[src/rtl/gpio_hex_display.sv]
// gpio_hex_display
// Shows the CPU's 32-bit gpio_out word as 8 hex digits on a common-anode,
// time-multiplexed seven-segment display.
//
// Scan structure:
//   cnt  counts 0..SCAN_DIV-1 inside one digit slot; its wrap is the "tick".
//   idx  selects the digit being driven (0 = rightmost) and advances on tick.
//   snap is a copy of gpio_word taken at the first cycle of every frame
//        (idx==0, cnt==0), so all eight digits of one frame come from the
//        same word. hold suppresses that load and freezes the display.
//
// Output timing: an/seg/frame_done are registered. They are computed from
// the current (cnt, idx, snap), so they appear one cycle after those values.
// The first GUARD_CYC cycles of each slot keep every anode off. This lets
// the previous digit's segment drive die away before the next anode turns
// on (ghosting guard).
//
// All outputs are active-low except frame_done. an is never more than
// one-hot-low, because it is built from a single shifted bit.
module gpio_hex_display #(
    parameter int SCAN_DIV  = 50000,
    parameter int GUARD_CYC = 16
) (
    input  logic        clk,
    input  logic        rst,
    input  logic [31:0] gpio_word,
    input  logic        blank_lz,
    input  logic        hold,
    output logic [7:0]  an,
    output logic [6:0]  seg,
    output logic        frame_done
);

    // Prescaler width; SCAN_DIV >= 2 guarantees at least one bit.
    localparam int CW = $clog2(SCAN_DIV);

    localparam logic [CW-1:0] CNT_LAST = CW'(SCAN_DIV - 1);
    localparam logic [CW-1:0] GUARD_V  = CW'(GUARD_CYC);

    localparam logic [7:0] AN_OFF  = 8'hFF;
    localparam logic [6:0] SEG_OFF = 7'h7F;

    // Hex nibble to active-low segment pattern, bit order {g,f,e,d,c,b,a}.
    function automatic logic [6:0] hex_to_seg(input logic [3:0] nib);
        logic [6:0] s;
        case (nib)
            4'h0:    s = 7'h40;
            4'h1:    s = 7'h79;
            4'h2:    s = 7'h24;
            4'h3:    s = 7'h30;
            4'h4:    s = 7'h19;
            4'h5:    s = 7'h12;
            4'h6:    s = 7'h02;
            4'h7:    s = 7'h78;
            4'h8:    s = 7'h00;
            4'h9:    s = 7'h10;
            4'hA:    s = 7'h08;
            4'hB:    s = 7'h03;
            4'hC:    s = 7'h46;
            4'hD:    s = 7'h21;
            4'hE:    s = 7'h06;
            default: s = 7'h0E;
        endcase
        return s;
    endfunction

    // Registered state
    logic [CW-1:0] cnt_q,  cnt_d;
    logic [2:0]    idx_q,  idx_d;
    logic [31:0]   snap_q, snap_d;
    logic [7:0]    an_q,   an_d;
    logic [6:0]    seg_q,  seg_d;
    logic          fd_q,   fd_d;

    // Combinational helpers
    logic          tick;
    logic          frame_start;
    logic          in_guard;
    logic [3:0]    nibble;
    logic [7:0]    upper_zero;
    logic          digit_blank;

    // Prescaler and digit index: the slot ends on tick, and digit 7 wraps back to 0.
    always_comb begin
        tick  = (cnt_q == CNT_LAST);
        cnt_d = tick ? '0 : cnt_q + CW'(1);
        idx_d = tick ? idx_q + 3'd1 : idx_q;
        fd_d  = tick && (idx_q == 3'd7);
    end

    // Frame-coherent snapshot: load only in the first cycle of a frame, unless held.
    always_comb begin
        frame_start = (idx_q == 3'd0) && (cnt_q == '0);
        snap_d      = (frame_start && !hold) ? gpio_word : snap_q;
    end

    // Leading-zero detection on the snapshot.
    // upper_zero[i] is set when nibbles i..7 are all zero.
    always_comb begin
        upper_zero    = '0;
        upper_zero[7] = (snap_q[31:28] == 4'h0);
        for (int i = 6; i >= 0; i--) begin
            upper_zero[i] = upper_zero[i+1] && (snap_q[4*i +: 4] == 4'h0);
        end
        // Digit 0 always stays lit, so an all-zero word still shows "0".
        digit_blank = blank_lz && (idx_q != 3'd0) && upper_zero[idx_q];
    end

    // Next display drive: dark during the guard window or for a blanked digit.
    always_comb begin
        in_guard = (cnt_q < GUARD_V);
        nibble   = snap_q[{idx_q, 2'b00} +: 4];
        an_d     = AN_OFF;
        seg_d    = SEG_OFF;
        if (!in_guard && !digit_blank) begin
            an_d  = ~(8'h01 << idx_q);
            seg_d = hex_to_seg(nibble);
        end
    end

    // State and output registers; async reset puts the display dark and the scan at digit 0.
    always_ff @(posedge clk or negedge rst) begin
        if (!rst) begin
            cnt_q  <= '0;
            idx_q  <= '0;
            snap_q <= '0;
            an_q   <= AN_OFF;
            seg_q  <= SEG_OFF;
            fd_q   <= 1'b0;
        end else begin
            cnt_q  <= cnt_d;
            idx_q  <= idx_d;
            snap_q <= snap_d;
            an_q   <= an_d;
            seg_q  <= seg_d;
            fd_q   <= fd_d;
        end
    end

    assign an         = an_q;
    assign seg        = seg_q;
    assign frame_done = fd_q;

endmodule

[config.mk]
export PLATFORM = ihp-sg13g2
export DESIGN_NAME = gpio_hex_display
export DESIGN_NICKNAME = d
export VERILOG_FILES = /design/src/rtl/gpio_hex_display.sv
export SDC_FILE = /design/constraint.sdc
export NUM_CORES = 1
export LEC_CHECK = 0
export ABC_AREA = 1
export ABC_CLOCK_PERIOD_IN_PS = 1600
export BUFFER_PORTS_ARGS = -buffer_cell sg13g2_buf_2
export CAP_MARGIN = 40
export CORE_AREA = 35 35 164 167
export DETAILED_ROUTE_END_ITERATION = 8
export DIE_AREA = 0 0 199 202
export GPL_ROUTABILITY_DRIVEN = 0
export MAX_ROUTING_LAYER = Metal4
export PLACE_DENSITY = 0.63
export SYNTH_ARGS = -nofsm -noshare
export SYNTH_HDL_FRONTEND = slang
export SYNTH_SLANG_ARGS = --single-unit
[constraint.sdc]
create_clock -name clk -period 1.6 [get_ports clk]
set_clock_uncertainty 0.1 [all_clocks]
set_input_delay 0.08 -clock clk [delete_from_list [all_inputs] [get_ports clk]]
set_output_delay 0.08 -clock clk [all_outputs]
set_load 0.005 [all_outputs]
==> flow_summary.ini, run 1 <==
[synth]
synth_area_leaders = dfrbpq_1, mux2_1, inv_1
yosysMostFrequentCell = dfrbpq_1
syn-cell-area_um2 = 5650
ys_ff_latch = 67
yosysTopAreaCell = dfrbpq_1
netlist.area_leader.share = 0.581
syn_area_per_cell_um2 = 17.3
synth-seq-area-share = 0.581
synth-main-ff-cell = dfrbpq_1
syn-instance-count = 327
yosysWarnings = 1
ys_top_cells_by_count = dfrbpq_1, inv_1, nor2_1
yosysUniqueCellTypes = 26
synth_nets = 363

[power_and_ir_drop]
power_uw = 3720
power_density_nw_per_um2 = 501
peakVddDrop_mv = 4.30
cellLeakagePower_uw = 0.614

[global_routing]
grt_pass1_wl_um = 18200
grt_max_degree = 17
grt_use_total = 0.0558
grt-ovfl-total = 0
grt_pass1_vias = 2809
grt_antenna_before_repair = 0

[setup_path]
cp_data_required_time_ns = 1.72
crit_start = cnt_q[0]
cp_slowest_cell = dfrbpq_2
path_buf_inv = 0
crit_type = register to register
crit_chain = nand2_2 > nor3_2 > nand4_1 > nor3_2 > nand4_1 > nor3_2 > nand2_2 > nand2_2 > nor2b_2
worst_ep_arrival_time_ns = 1.62
crit_path_end_kind = register
startpoint_type = register
cp_max_fo = 4
timing.rr.start = cnt_q[0]
crit_family = simple AND/OR/NAND/NOR gates
cpPeakStageDelay_ns = 0.20

[cells_and_area]
drive_gt1_frac = 0.193
area_growth_pct = 31.3
finalCoreUtilization = 0.449
seq_area_um2 = 3290
multi_input_area_um2 = 2010
n_antenna_cell = 0
fin_cells = 477
fill_cells = 1001
nNetsFinal = 502

[hold_path]
hp-start = hold
hp-class = primary input to register

[clocking]
clk_latency_ns = 0.34
cts_tree = built
cts_root_buffer = buf_4
clkSlewWorstSetupHoldPaths_ns = 0.03
clock_path_buffers = 2
cts_sinks = 67
cts_buffers = 17
htree_levels = 4

[floorplanning]
taps = 0
rows = 34
die_h_um = 202
die_w_um = 199
fp.dieArea_um2 = 40200
start_util = 0.342
coreArea_um2 = 16500
io_pins = 52

[sta]
tightestPinTransition_ns = 0.236
tns_ns = 0
fmax_mhz = 666
rsz0062_at_grt = true
hold_violations = 0
slew_violations = 0
min_period_ns = 1.50
setup_violations = 0
max_slew_margin = 0.906
drv_fanout = 1
fin_crit_sh = 0.938

[routing]
finalWirelength_um = 11800
dr_wl_metal4_um = 415
drc = 0
antenna_left = 0
viasPerCell = 5.58
wire_per_inst_um = 24.8
first_iter_violations = 104
top_layer_used = Metal4
wl_metal2_um = 6060
dr.pass1.iters = 4
num_vias = 2660
routed-wl-metal3_um = 5370

[run]
cap_violations = 0

[placed_design]
dpl.hpwl_um = 9400
portBuffers = 51
dp.cells = 402

[status]
status = finished, violations left
violations = max-fanout violations
==> worst reg2reg max path, stage by stage, from the launching register on <==
cell and delay, ns:
dfrbpq_2 0.20, nand2_2 0.07, nor3_2 0.12, nand4_1 0.20, nor3_2 0.14, nand4_1 0.16
nor3_2 0.19, nand2_2 0.10, nand2_2 0.03, nor2b_2 0.09
==> through the flow <==
step           setup WS [ns]  cell area (um2)  hold WS, ns
2_1_floorplan         0.0757             5650       0.0770
3_3_place_gp          0.0861             6300        0.157
3_5_place_dp         0.00193             6300        0.162
4_1_cts               0.0611             7300        0.103
5_1_grt              -0.0184             7420        0.112
6_report              0.0986             7420        0.112
==> cells by family (layout without fill, tap and decap cells) <==
| family | count (synthesis) | in the layout | synth area share |
|---|---|---|---|
| AOI/OAI and AO/OA | 48 | 48 | 0.0837 |
| and+or+nand+nor | 115 | 115 | 0.176 |
| DFF | 67 | 67 | 0.581 |
| xor gates and xnor gates | 7 | 7 | 0.0180 |
| muxes | 23 | 23 | 0.0738 |
| buffers and inverters | 67 | 217 | 0.0677 |
==> registers in the layout (all words and copies together), names as in the netlist <==
register	flops
cnt_q	16
an	8
snap_q	32
idx_q	3
seg	7
frame_done	1
==> path summary, 6_finish.rpt <==
check	cells after the start	slack (ns)	to
min in group asynchronous	2	0.24	cnt_q[12]
hold reg to reg	1	0.18	cnt_q[12]
setup reg to reg	9	0.1	cnt_q[15]
max in group asynchronous	4	0.70	snap_q[24]
hold / removal	5	0.11	snap_q[29]
setup / recovery	9	0.1	cnt_q[15]
==> what timing repair did <==
action,CTS,global route
setup endpoints to repair,1,30
gates resized for setup,1,10
pin swaps,0,8
hold endpoints to repair,36,0
setup buffers,0,12
hold buffers,33,0
==> layout make-up <==
| class | instances | share of cell area |
|---|---|---|
| flip-flops and latches | 67 | 0.443 |
| multi-input cells | 193 | 0.271 |
| repair buffers | 129 | 0.180 |
| clock buffers | 17 | 0.0528 |
| inverters | 58 | 0.0433 |
| clock inverters | 13 | 0.00954 |
==> per-layer routing <==
metal | vias up | global-route usage
Metal5 | - | -
Metal4 | 0 | 0
Metal3 | 84 | 0.0677
Metal2 | 1158 | 0.0968
Metal1 | 1418 | -
==> cells in the final DEF, fill, tap and decap left out, drive strengths merged <==
cell         count
a21o             1
a21oi           23
a221oi           5
a22oi            4
and2             2
and3             1
buf            113
dfrbpq          67
dlygate4sd3     33
inv             71
mux2            23
nand2           29
nand2b           3
nand3            8
nand4            4
nor2            38
nor2b            4
nor3            15
nor4            11
o21ai           15
xnor2            6
xor2             1
==> power breakdown <==
part           internal [uW]  switching, uW  total [uW]
registers               2280           21.4        2300
logic                    109           75.2         184
clock network            777            458        1240
total                   3170            554        3720
(Power assumes the default switching activity.)
==> run 2: changes to the inputs <==
--- a/config.mk
+++ b/config.mk
@@ -10,10 +10,10 @@
 export BUFFER_PORTS_ARGS = -buffer_cell sg13g2_buf_2
 export CAP_MARGIN = 40
-export CORE_AREA = 35 35 164 167
+export CORE_AREA = 35 35 142 145
 export DETAILED_ROUTE_END_ITERATION = 8
-export DIE_AREA = 0 0 199 202
+export DIE_AREA = 0 0 177 180
 export GPL_ROUTABILITY_DRIVEN = 0
 export MAX_ROUTING_LAYER = Metal4
-export PLACE_DENSITY = 0.63
+export PLACE_DENSITY = 0.83
 export SYNTH_ARGS = -nofsm -noshare
 export SYNTH_HDL_FRONTEND = slang
==> constraint.sdc (replaced) <==
create_clock -name clk -period 1.6 [get_ports clk]
set_clock_uncertainty 0.1 [all_clocks]
set_input_delay 0.08 -clock clk [delete_from_list [all_inputs] [get_ports clk]]
set_output_delay 0.08 -clock clk [all_outputs]
set_load 0.01 [all_outputs]
==> run 2 against run 1 <==
The flow still finishes with violations (max-fanout violations). Highest routed layer unchanged. Fmax up 0.63%. Combinational power up 4%. Register-to-register slack about the same. Clock power about the same. First-iteration DRC count up 63%. Die area shrank 21%. Utilization increased by 21 points. Via count grew 4.5%. Cell count is the same. Worst hold slack gained 0.017 ns. Power is 0.89% higher. Non-clock buffer count unchanged.
==> flow_summary.ini, run 2 (synthesis gave the netlist of run 1 again) <==
[global_routing]
grt_use_total = 0.0724
grt_use_metal3 = 0.0788
grt_use_metal4 = 0.000806
grt.busiest_layer = Metal2
grt_pass1_vias = 2779
grt_max_degree = 17
grt_antenna_before_repair = 0
grt_use_metal2 = 0.136
grt_pass1_wl_um = 18800
grt-ovfl-total = 0

[hold_path]
holdPathStages = 6
hp-start = hold
hp-class = primary input to register
whs_endpoint = snap_q[17]

[sta]
fin_crit_sh = 0.932
min_period_ns = 1.49
slew_violations = 0
setup_violations = 0
rsz0062_at_grt = false
tightestPinTransition_ns = 0.284
hold_violations = 0
whs_ns = 0.129
drv_fanout = 1
fmax_mhz = 670
tns_ns = 0
max_slew_margin = 0.887

[cells_and_area]
nNetsFinal = 502
n_antenna_cell = 0
layout_common_cells = inv_1, dfrbpq_1, buf_2
final_common_cell = inv_1
largest_reg_flops = 32
drive_gt1_frac = 0.187
multi_input_area_um2 = 2010
seq_area_um2 = 3290
area_growth_pct = 31.2
largest_register = snap_q
fill_cells = 524

[floorplanning]
die_w_um = 177
rows = 28
taps = 0
start_util = 0.501
die_h_um = 180
coreArea_um2 = 11300
fp.dieArea_um2 = 31900
io_pins = 52

[clocking]
clock_path_buffers = 2
cts_tree = built
clk_latency_ns = 0.34
cts_sinks = 67
cts_buffers = 17
cts_root_buffer = buf_4
htree_levels = 4
clkSlewWorstSetupHoldPaths_ns = 0.03

[setup_path]
cp_slowest_cell = dfrbpq_2
crit_chain = inv_1 > nor2_2 > buf_1 > a22oi_1 > nand3_1 > inv_1 > a21o_1 > inv_1 > nand2_1 > a21oi_1 > nor3_1
timing.rr.start = idx_q[0]
startpoint_type = register
crit_path_end_kind = register
worst_ep_arrival_time_ns = 1.61
reg2reg_slack_ns = 0.11
r2r-end = seg[6]
crit_start = idx_q[0]
critical_path.most_common_cell = inv_1
rr_worst_depth = 11
cp_max_fo = 7
crit_type = register to register
cp_data_required_time_ns = 1.72
cpPeakStageDelay_ns = 0.24

[power_and_ir_drop]
power_uw = 3750
seqPwrFrac = 0.614
p_switching_uw = 588
switching_share = 0.157
p_int_uw = 3170
power_frac_comb = 0.051
peakVddDrop_mv = 8.15
power_density_nw_per_um2 = 506
clock_power_share = 0.336
cellLeakagePower_uw = 0.297

[placed_design]
portBuffers = 51
dpl.hpwl_um = 9340

[routing]
first_iter_violations = 170
viasPerCell = 5.83
wire_per_inst_um = 26.1
dr.pass1.iters = 4
drc = 0
num_vias = 2780
finalWirelength_um = 12400
antenna_left = 0

[run]
cap_violations = 0

[status]
violations = max-fanout violations
status = finished, violations left
## run 2: area by class of cell
class / instances / area share
inverter: 58 / 0.0428
timing repair buffer: 129 / 0.181
clock inverter: 13 / 0.00954
multi-input combinational: 193 / 0.271
sequential: 67 / 0.443
clock buffer: 17 / 0.0528
## run 2: how the worst max path moves through the flow
stage	end
finish	seg[6]
global route	cnt_q[15]
CTS	seg[6]
detailed placement	seg[6]
global placement	seg[3]
floorplan	cnt_q[15]
## run 2: repair_timing
| item | CTS | global route |
|---|---|---|
| endpoints found under the hold margin | 36 | 0 |
| setup endpoints to repair | 0 | 33 |
| gates resized for setup | 0 | 8 |
| setup buffers | 0 | 8 |
| hold buffers | 33 | 0 |
## run 2: metrics by stage
stage / std cells / setup WS [ns] / instance area, um2 / util
final: 477 / 0.108 / 7420 / 0.658
after global routing: 477 / 0.00438 / 7420 / 0.658
after CTS: 469 / 0.0321 / 7330 / 0.650
after detailed placement: 406 / 0.0394 / 6330 / 0.561
after global placement: 406 / 0.114 / 6330 / 0.561
after floorplan: 327 / 0.0757 / 5650 / -
## run 2: critical path, delay by kind of cell, from the launching register on
family / cells / cell delay, ns
AOI/OAI and AO/OA: 3 / 0.35
buffers and inverters: 4 / 0.34
and+or+nand+nor: 4 / 0.33
DFF: 1 / 0.24
## run 2: routing by layer
layer | vias to the layer above | wire length (um)
Metal1 | 1423 | -
Metal2 | 1244 | 6560
Metal3 | 113 | 5170
Metal4 | 0 | 714
Metal5 | - | 0
## run 2: power groups by stage
stage	clock network (uW)	logic (uW)	registers, uW
after floorplan	0	55.9	2310
after global placement	0	133	2320
after detailed placement	0	138	2320
after CTS	1270	188	2300
after global routing	1350	206	2310
final	1260	191	2300
==> run 3: changes to the inputs <==
SETUP_SLACK_MARGIN = 0.3   (was default)
==> run 3 against run 2 <==
The run ends with max-fanout violations, negative setup slack unresolved. Sequential share of layout area decreased by 5.0 points. Critical endpoint is now seg[3]. Utilization increased by 8.6 points. Critical path type unchanged. Fmax decreased by 7.1%. First-iteration DRC count increased by 62%.
==> flow_summary.ini, run 3 (synthesis gave the netlist of run 1 again) <==
[sta]
rsz0062_at_grt = true
slew_violations = 0
hold_violations = 0
setup_violations = 1
tightestPinTransition_ns = 0.379
fmax_mhz = 623
drv_fanout = 1
fin_crit_sh = 1.00
layout_setup_ws_ns = -0.00588
min_period_ns = 1.61
max_slew_margin = 0.849
whs_ns = 0.137

[clocking]
clock_path_buffers = 2
cts_sinks = 67
clk_latency_ns = 0.34
cts_buffers = 17
htree_levels = 4
clkSlewWorstSetupHoldPaths_ns = 0.04
cts_tree = built
cts_root_buffer = buf_4

[floorplanning]
start_util = 0.501
io_pins = 52
taps = 0
coreArea_um2 = 11300
rows = 28
fp.dieArea_um2 = 31900
die_h_um = 180
die_w_um = 177

[setup_path]
path_buf_inv = 3
crit_chain = inv_2 > nor2_2 > buf_2 > a221oi_1 > a21oi_2 > buf_1 > nand2_1 > nor3_1 > nand2b_1 > nor2_1
crit_type = register to register
cp_slowest_cell = dfrbpq_2
cpPeakStageDelay_ns = 0.22
crit_family = simple AND/OR/NAND/NOR gates
crit_path_end_kind = register
worst_ep_arrival_time_ns = 1.72
cp_data_required_time_ns = 1.72
cp_max_fo = 6
startpoint_type = register

[global_routing]
grt_pass1_vias = 2929
grt_use_total = 0.0757
grt.busiest_layer = Metal2
grt_use_metal4 = 0.00134
grt-ovfl-total = 0
grt_antenna_before_repair = 0
grt_max_degree = 17
grt_use_metal3 = 0.0808
grt_use_metal2 = 0.144
grt_pass1_wl_um = 20200

[routing]
num_vias = 3298
antenna_left = 0
dr.pass1.iters = 5
viasPerCell = 6.31
finalWirelength_um = 16300
wire_per_inst_um = 31.2
first_iter_violations = 276
drc = 0

[cells_and_area]
drive_gt1_frac = 0.335
layout_common_cells = buf_2, buf_1, dfrbpq_1
n_antenna_cell = 0
area_growth_pct = 48.5
largest_reg_flops = 32
finalCoreUtilization = 0.744
final_area_um2 = 8390
nNetsFinal = 548
final_common_cell = buf_2
fill_cells = 421
fin_cells = 523
largest_register = snap_q

[placed_design]
portBuffers = 51
dpl.hpwl_um = 8930
dp.cells = 395
dpl-instance-area_um2 = 6270

[status]
status = finished, violations left
violations = max-fanout violations, negative setup slack

[power_and_ir_drop]
peakVddDrop_mv = 6.42
cellLeakagePower_uw = 0.268
power_density_nw_per_um2 = 455
power_uw = 3810

[run]
cap_violations = 0

[hold_path]
hp-class = primary input to register
-- run 3: layout make-up --
class / instances / area (um2) / share of cell area
Clock buffer: 17 / 392 / 0.0467
Clock inverter: 13 / 70.8 / 0.00843
Inverter: 58 / 388 / 0.0463
Multi-Input combinational cell: 193 / 2180 / 0.260
Sequential cell: 67 / 3300 / 0.393
Timing Repair Buffer: 175 / 2060 / 0.246
-- run 3: worst register-to-register path, stage delays in order (launching register included) --
cell,delay (ns)
dfrbpq_2,0.22
inv_2,0.06
nor2_2,0.17
buf_2,0.14
a221oi_1,0.12
a21oi_2,0.16
buf_1,0.13
nand2_1,0.11
nor3_1,0.13
nand2b_1,0.10
nor2_1,0.04
-- run 3: repair_timing --
| action | in CTS | in global routing |
|---|---|---|
| endpoints found under the hold margin | 35 | 0 |
| setup endpoints to repair | 57 | 59 |
| hold buffers | 33 | 0 |
| pin swaps | 15 | 25 |
| gates resized for setup | 27 | 84 |
| setup buffers | 31 | 34 |
-- run 3: metrics by stage --
stage,worst slack [ns],setup TNS (ns)
6_report,-0.00588,-0.00588
5_1_grt,-0.0329,-0.0329
4_1_cts,0.124,0
3_5_place_dp,0.0309,0
3_3_place_gp,0.0876,0
2_1_floorplan,0.0987,0
-- run 3: layer usage --
layer   wire length [um]  share of wire
Metal2              8240           0.51
Metal3              6290           0.39
Metal4              1780           0.11
Metal5                 0              0
-- run 3: power breakdown --
part	total, uW	internal [uW]	switching, uW
combinational	214	116	97.5
clock	1300	778	518
sequential	2310	2280	25.4
total	3810	3170	641
-- run 3: path summary, 6_finish.rpt --
path                            startpoint         end  slack (ns)  cells after the start
worst max-delay path              idx_q[0]      seg[3]      -0.006                     10
worst min-delay path                  hold  snap_q[29]        0.14                      6
worst max register to register    idx_q[0]      seg[3]      -0.006                     10
worst min register to register    cnt_q[2]    cnt_q[2]        0.21                      1
max in group asynchronous              rst  snap_q[18]        0.62                      4
min in group asynchronous              rst    cnt_q[0]        0.26                      2
